File: src/rtl/activation_datapath.sv
// activation_datapath: per-lane round, activate and saturate accumulator words to bytes with 3-cycle latency.
module activation_datapath #(
  parameter int MATRIX_WIDTH = 14,
  parameter int ACC_WIDTH = 32,
  parameter int BYTE_WIDTH = 8,
  parameter int BUFFER_ADDRESS_WIDTH = 24,
  parameter int SHIFT = 8,
  parameter int RELU6_MAX = 96
) (
  input  logic clk,
  input  logic rst,
  input  logic enable,
  input  logic [MATRIX_WIDTH*ACC_WIDTH-1:0] acc_data,
  input  logic [3:0] activation_function,
  input  logic signed_not_unsigned,
  input  logic [BUFFER_ADDRESS_WIDTH-1:0] act_to_buf_addr,
  input  logic buf_write_en,
  input  logic sat_clear,
  output logic [MATRIX_WIDTH*BYTE_WIDTH-1:0] buf_data,
  output logic [BUFFER_ADDRESS_WIDTH-1:0] buf_addr,
  output logic buf_write_en_out,
  output logic sat_flag,
  output logic [31:0] write_count
);
  localparam int L = ACC_WIDTH + 1;
  localparam logic [ACC_WIDTH:0] HALF = L'(SHIFT > 0 ? 2 ** (SHIFT - 1) : 0);
  localparam logic signed [ACC_WIDTH:0] R6 = L'(RELU6_MAX);
  localparam logic signed [ACC_WIDTH:0] S_MIN = L'(-(2 ** (BYTE_WIDTH - 1)));
  localparam logic signed [ACC_WIDTH:0] S_MAX = L'(2 ** (BYTE_WIDTH - 1) - 1);
  localparam logic signed [ACC_WIDTH:0] U_MAX = L'(2 ** BYTE_WIDTH - 1);
  logic [MATRIX_WIDTH-1:0][ACC_WIDTH:0] s1_r, s1_n, s2_v, s2_n;
  logic [MATRIX_WIDTH-1:0] s2_c6, c6_n, rs_n;
  logic [MATRIX_WIDTH*BYTE_WIDTH-1:0] byte_n;
  logic [3:0] s1_fn;
  logic s1_sg, s1_we, s2_sg, s2_we;
  logic [BUFFER_ADDRESS_WIDTH-1:0] s1_ad, s2_ad;
  logic [ACC_WIDTH-1:0] a;
  logic signed [ACC_WIDTH:0] ext, sum, v, w, u, lo, hi, q;
  // Unsigned words are zero-extended, so every rounded value is a valid non-negative signed number downstream.
  always_comb begin
    s1_n = '0;
    a = '0;
    ext = '0;
    sum = '0;
    for (int i = 0; i < MATRIX_WIDTH; i++) begin
      a = acc_data[i*ACC_WIDTH +: ACC_WIDTH];
      ext = {signed_not_unsigned & a[ACC_WIDTH-1], a};
      sum = ext + HALF;
      s1_n[i] = signed_not_unsigned ? sum >>> SHIFT : sum >> SHIFT;
    end
  end
  always_comb begin
    s2_n = '0;
    c6_n = '0;
    v = '0;
    w = '0;
    for (int i = 0; i < MATRIX_WIDTH; i++) begin
      v = s1_r[i];
      w = ((s1_fn == 4'd1 || s1_fn == 4'd2) && v < 0) ? '0 : v;
      c6_n[i] = s1_fn == 4'd2 && w > R6;
      s2_n[i] = c6_n[i] ? R6 : w;
    end
  end
  always_comb begin
    byte_n = '0;
    rs_n = '0;
    u = '0;
    lo = '0;
    hi = '0;
    q = '0;
    for (int i = 0; i < MATRIX_WIDTH; i++) begin
      u = s2_v[i];
      lo = s2_sg ? S_MIN : '0;
      hi = s2_sg ? S_MAX : U_MAX;
      q = u < lo ? lo : u > hi ? hi : u;
      byte_n[i*BYTE_WIDTH +: BYTE_WIDTH] = q[BYTE_WIDTH-1:0];
      rs_n[i] = q != u && !s2_c6[i];
    end
  end
  always_ff @(posedge clk) begin
    if (rst) begin
      s1_r <= '0;
      s1_fn <= '0;
      s1_sg <= 1'b0;
      s1_we <= 1'b0;
      s1_ad <= '0;
      s2_v <= '0;
      s2_c6 <= '0;
      s2_sg <= 1'b0;
      s2_we <= 1'b0;
      s2_ad <= '0;
      buf_data <= '0;
      buf_addr <= '0;
      buf_write_en_out <= 1'b0;
      sat_flag <= 1'b0;
      write_count <= '0;
    end else begin
      if (enable) begin
        s1_r <= s1_n;
        s1_fn <= activation_function;
        s1_sg <= signed_not_unsigned;
        s1_we <= buf_write_en;
        s1_ad <= act_to_buf_addr;
        s2_v <= s2_n;
        s2_c6 <= c6_n;
        s2_sg <= s1_sg;
        s2_we <= s1_we;
        s2_ad <= s1_ad;
        buf_data <= byte_n;
        buf_addr <= s2_ad;
        buf_write_en_out <= s2_we;
        write_count <= write_count + 32'(s2_we);
      end
      sat_flag <= (enable && s2_we && |rs_n) || (sat_flag && !sat_clear);
    end
  end
endmodule

File: config.mk
export PLATFORM = ihp-sg13g2
export DESIGN_NAME = activation_datapath
export DESIGN_NICKNAME = d
export VERILOG_FILES = /design/src/rtl/activation_datapath.sv
export SDC_FILE = /design/constraint.sdc
export NUM_CORES = 2
export LEC_CHECK = 0
export BUFFER_PORTS_ARGS = -buffer_cell sg13g2_buf_2
export CAP_MARGIN = 20
export CORE_MARGIN = 20
export CORE_UTILIZATION = 60
export CTS_CLUSTER_DIAMETER = 30
export DETAILED_ROUTE_END_ITERATION = 7
export HOLD_SLACK_MARGIN = 0.03
export PLACE_DENSITY = 0.81
export SYNTH_ARGS = -nofsm -noshare
export SYNTH_HDL_FRONTEND = slang
export SYNTH_SLANG_ARGS = --single-unit
File: constraint.sdc
create_clock -name clk -period 4 [get_ports clk]
set_input_delay 0.4 -clock clk [delete_from_list [all_inputs] [get_ports clk]]
set_output_delay 0.4 -clock clk [all_outputs]
set_load 0.05 [all_outputs]
# Yosys cells after proc, flatten, opt, wreduce, memory -nomap -nowiden
# Index checks and enable logic that the tools add are counted.
[op_classes] mux=72 n_addsub=15 reduce_logical=63 n_bitwise=14 n_lt_le_gt_ge=56 eq_ne=16
[ops] op="$mux W33" count=71
[ops] op="$add A33 B8 Y33 const B" count=14
[ops] op="$gt A33 B8 Y1 const B" count=14
[ops] op="$lt A33 B1 Y1 const B" count=14
[ops] op="$lt A33 B33 Y1" count=14
[ops] op="$ne A33 B33 Y1" count=14
[ops] op="$gt A33 B33 Y1" count=13
[ops] op="$logic_and A1 B1 Y1" count=45
[ops] op="$gt A33 B9 Y1" count=1
[ops] op="$add A32 B1 Y32" count=1
[ops] op="$logic_not A1 Y1" count=15
[ops] op="$and A1 B1 Y1" count=14
[ops] op="$reduce_or A14 Y1" count=1
[ops] op="$mux W8" count=1
[ops] op="$eq A4 B1 Y1 const B" count=1
[ops] op="$eq A4 B2 Y1 const B" count=1
[ops] op="$logic_or A1 B1 Y1" count=2
[totals] reg_bits=1164 word_cells=277 in_bits=482 output_inout_bits=170

# Logic depth before layout (Yosys ltp)
[logic_depth] word_depth=9 mapped_depth=13 depth_no_buf=7

# Worst setup path after synthesis
# Ideal clock, no wire load.
[synth_timing] path_type="input -> register" start="input enable" end="register write_count[31]" path_buffers=4 t_required_ns=3.882 path_stages=11 slack_ns=2.179 setup_time_ns=0.118 arrival_ns=1.703 path_cell_list="buf_16 > and4_1 > buf_8 > nand4_1 > buf_4 > nor4_2 > buf_8 > nand3_1 > nor3_2 > nand3_1 > mux2_1"
[synth_rtl] element="start: declaration" line_no="12" rtl="input logic enable,"
[synth_rtl] element="end signal: assignment" line_no="112" rtl="write_count <= write_count + 32'(s2_we);"
[synth_rtl] element="end: declaration" line_no="23" rtl="output logic [31:0] write_count"

# Worst setup path after layout
[layout_timing] start="register s1_fn[3]" end="register s2_v[381] (netlist name)"
[layout_between] elab_chain_cells=7 word_cells_on_any_way=8 cone_classes="order compare: 1; eq/ne: 2; mux: 2; reduce/logical: 3"
[layout_rtl] element="start: declaration" line_no="34" rtl="logic [3:0] s1_fn;"
[layout_rtl] element="start signal: assignment" line_no="100" rtl="s1_fn <= activation_function;"
[layout_rtl] element="$eq A4 B1 Y1 / $eq A4 B2 Y1 (equally long branches)" line_no="59, 60"
[layout_rtl] element="$logic_or A1 B1 Y1" line_no="59" rtl="w = ((s1_fn == 4'd1 || s1_fn == 4'd2) && v < 0) ? '0 : v;"
[layout_rtl] element="$logic_and A1 B1 Y1" line_no="59"
[layout_rtl] element="$mux W33" line_no="59"
[layout_rtl] element="$gt A33 B8 Y1" line_no="60" rtl="c6_n[i] = s1_fn == 4'd2 && w > R6;"
[layout_rtl] element="$logic_and A1 B1 Y1" line_no="60"
[layout_rtl] element="$mux W33 *" line_no="61" rtl="s2_n[i] = c6_n[i] ? R6 : w;"
[layout_rtl] element="end signal: assignment" line_no="104" rtl="s2_v <= s2_n;"
[layout_rtl] element="end: declaration" line_no="31" rtl="logic [MATRIX_WIDTH-1:0][ACC_WIDTH:0] s1_r, s1_n, s2_v, s2_n;"
# Every way passes the cells marked *; elsewhere a longest branch is shown, timed or not.
# A chain may end at the register's enable or synchronous reset.

==> flow_metrics.env <==
export IMPL_synth_warnings=1
export IMPL_synth_cell_type_count=34
export IMPL_drc=0
export IMPL_synth_area_um2=90530
export IMPL_overflow=0
export IMPL_cts_tree="built"
export IMPL_worstReg2RegEnd="s2_v[381]"
export IMPL_clock_sinks=968
export IMPL_wl_per_cell_um=28.82
export IMPL_io_pins=652
export IMPL_status="finished, violations left"
export IMPL_tap_cells=0
export IMPL_cp_end_kind="flip-flop"
export IMPL_cts_path_max_buffers=4
export IMPL_switching_share=0.1867
export IMPL_ys_seq_area_frac=0.5239
export IMPL_hold_buffers=0
export IMPL_htree_levels=6
export IMPL_slew_violations=0
export IMPL_ys_top_cells_by_area="dfrbpq_1 (52%), nor2_1 (6.6%), a21oi_1 (5.9%)"
export IMPL_final_hold_violation_count=0
export IMPL_slowest_delay_ns=0.65
export IMPL_synthToLayoutAreaGrowth_pct=30.81
export IMPL_grtUsagemetal3=0.2255
export IMPL_power_internal_w=0.02784
export IMPL_gr_usage_all_layers=0.1480
export IMPL_place_detailed_hpwl_um=156800
export IMPL_num_fill_cells=5544
export IMPL_antennaDiodeCount=0
export IMPL_crit_path_cell_trace="nor2_1 -> buf_1 -> nand3b_1 -> buf_1 -> a221oi_1 -> nor2_1 -> buf_1 -> buf_1 -> a22oi_1 -> nor2_1"
export IMPL_synth_top_area_frac=0.5239
export IMPL_grt_busiest_layer="Metal2"
export IMPL_slew_headroom=0.7150
export IMPL_crit_slowest_cell="nand3b_1"
export IMPL_syn_mean_instance_area_um2=16.08
export IMPL_synth_main_ff_cell="dfrbpq_1"
export IMPL_num_vias=46062
export IMPL_insertion_delay_ns=0.42
export IMPL_grt_pass1_wl_um=327200
export IMPL_r2r_cells=10
export IMPL_drive_above_1_share=0.1364
export IMPL_synth_common_cells="dfrbpq_1 (968), nor2_1 (822), a21oi_1 (585)"
export IMPL_root_buffer="buf_16"
export IMPL_p_per_area_nw_per_um2=289.1
export IMPL_grt_max_degree=17
export IMPL_yosysTopAreaCell="dfrbpq_1"
export IMPL_portBuffers=553
export IMPL_use_metal2=0.3681
export IMPL_setup_tns_ns=0
export IMPL_arrival_ns=2.97
export IMPL_drt_wl_total_um=216800
export IMPL_fmax_mhz=372.9
export IMPL_yosysMostFrequentCell="dfrbpq_1"
export IMPL_die_area_um2=183600
export IMPL_cts_buffers=340
export IMPL_seq_area_um2=47420
export IMPL_crit_type="flip-flop to flip-flop"
export IMPL_p_clk_frac=0.529
export IMPL_drtIter0Drc=3312
export IMPL_coreArea_um2=149500
export IMPL_use_metal4=0.01284
export IMPL_crit_family="buffers and inverters"
export IMPL_p_seq_frac=0.410
export IMPL_drv_fanout=1
export IMPL_syn_inst=5631
export IMPL_final_cells=7522
export IMPL_crit_start="s1_fn[3]"
export IMPL_cp_required_ns=4.29
export IMPL_gp_congestion=0.5914
export IMPL_comb_power_share=0.061
export IMPL_max_vdd_ir_drop_v=0.006962
export IMPL_drtAntennaViolNets=0
export IMPL_final_setup_viol_count=0
export IMPL_p_leak_nw=2944
export IMPL_rsz0062_at_grt="no"
export IMPL_timing_final_crit_share=0.6703
export IMPL_start_util=0.6054
export IMPL_post_cts_setup_buffers=0
export IMPL_crit_fanout=8
export IMPL_path_depth=10
export IMPL_hold_class="primary input to flip-flop"
export IMPL_multi_input_area_um2=37350
export IMPL_die_w_um=428.4
export IMPL_start_kind="flip-flop"
export IMPL_clock_skew_ns=0.02060
export IMPL_crit_top_cell="buf_1"
export IMPL_hold_start="act_to_buf_addr[20]"
export IMPL_drtPass1Iterations=5
export IMPL_fin_crit_ns=2.681
export IMPL_clk_pin_slew_ns=0.02
export IMPL_antenna_found_initial=1
export IMPL_vias_per_cell=6.124
export IMPL_worstSetupEndpoint="s2_v[381]"
export IMPL_die_h_um=428.4
export IMPL_critPathBufInv=4
export IMPL_drv_cap=0
export IMPL_power_switching_w=0.006392
export IMPL_reg2reg_from="s1_fn[3]"
export IMPL_violations="max-fanout violations"
export IMPL_place_inst=7004
export IMPL_final_nets=7828
export IMPL_ys_ff_latch=968
export IMPL_row_count=102
export IMPL_r2r_slack_ns=1.32
export IMPL_grt_pass1_vias=45225
export IMPL_postCtsResizedCells=0
export IMPL_worst_pin_slew_ns=0.7145
==> worst min path at each step <==
| stage | endpoint | slack (ns) | cells past startpoint |
|---|---|---|---|
| after floorplan | s2_v[396] | 0.28 | 2 |
| after global placement | s2_ad[22] | 0.28 | 2 |
| after detailed placement | s2_ad[22] | 0.29 | 2 |
| after CTS | s1_ad[20] | 0.09 | 3 |
| after global routing | s1_ad[6] | 0.08 | 3 |
| final | s1_ad[20] | 0.17 | 3 |
==> per-layer routing <==
| metal | share of wire | wire [um] | vias up |
|---|---|---|---|
| Metal5 | 0.0012 | 258 | - |
| Metal4 | 0.066 | 14240 | 22 |
| Metal3 | 0.42 | 91880 | 1930 |
| Metal2 | 0.51 | 110400 | 21305 |
| Metal1 | - | - | 22805 |
==> per-stage QoR <==
| step | hold slack (ns) | setup slack (ns) | cell area (um2) | power [W] | util |
|---|---|---|---|---|---|
| detailed placement | 0.2903 | 1.294 | 100900 | 0.01610 | 0.6746 |
| CTS | 0.08650 | 1.255 | 118400 | 0.03417 | 0.7919 |
| finish | 0.1728 | 1.319 | 118400 | 0.03423 | 0.7919 |
| global placement | 0.2836 | 1.266 | 100900 | 0.01603 | 0.6746 |
| global route | 0.07574 | 1.047 | 118400 | 0.03493 | 0.7919 |
| floorplan | 0.2776 | 2.179 | 97550 | 0.01536 | - |
==> worst register-to-register path, delay by kind of cell, from the launching register on <==
family / cells / stage delay, ns
AOI/OAI and AO/OA: 2 / 0.38
DFF: 1 / 0.19
and+or+nand+nor: 4 / 0.98
buffers and inverters: 4 / 1.02
==> area by class of cell <==
class / count / area share
Clock buffer: 380 / 0.1402
Tie cell: 968 / 0.05933
Multi-Input combinational cell: 3936 / 0.3154
Timing Repair Buffer: 1044 / 0.07263
Inverter: 88 / 0.004045
Sequential cell: 968 / 0.4005
Clock inverter: 138 / 0.007921
==> registers in the layout, summed over array words and instances, names as in the netlist <==
signal and cells:
write_count 32, sat_flag 1, buf_write_en_out 1, s2_ad 24, s1_sg 1, u 26, s1_fn 4, s1_we 1
s1_r 338, s2_c6 14, buf_data 112, s1_ad 24, s2_sg 1, buf_addr 24, v 26, s2_we 1
s2_v 338
==> cells in the final DEF, fill, tap and decap left out, types with 15 or more instances in the layout <==
cell type | Yosys | layout
a21o_1 | 16 | 16
a21oi_1 | 585 | 585
a221oi_1 | 21 | 21
a22oi_1 | 309 | 309
and2_1 | 122 | 122
and4_1 | 57 | 57
buf_1 | 488 | 486
buf_16 | 1 | 351
buf_2 | 98 | 556
buf_8 | 6 | 29
dfrbpq_1 | 968 | 968
inv_1 | 88 | 155
inv_2 | 0 | 55
inv_4 | 0 | 16
nand2_1 | 525 | 525
nand2b_1 | 18 | 18
nand3_1 | 202 | 202
nand4_1 | 160 | 160
nor2_1 | 822 | 822
nor2b_1 | 39 | 39
nor3_1 | 95 | 95
nor4_1 | 136 | 136
o21ai_1 | 367 | 367
or2_1 | 15 | 15
or4_1 | 18 | 18
tiehi | 1 | 968
xnor2_1 | 166 | 166
xor2_1 | 215 | 215
==> power by group through the flow <==
stage | Combinational (W) | Sequential, W | Clock, W
finish | 0.00210 | 0.0140 | 0.0181
floorplan | 0.00118 | 0.0142 | 0
CTS | 0.00205 | 0.0140 | 0.0181
detailed placement | 0.00200 | 0.0141 | 0
global route | 0.00230 | 0.0141 | 0.0186
global placement | 0.00195 | 0.0141 | 0
==> kinds of logic after synthesis <==
group                     after synthesis  synth area share
and+or+nand+nor                      2251            0.2121
AOI/OAI and AO/OA                    1298            0.1381
DFF                                   968            0.5239
buffers and inverters                 726           0.06352
xor gates and xnor gates              381           0.06110
muxes                                   6          0.001203
other                                   1        0.00008018
(Power assumes the default switching activity.)
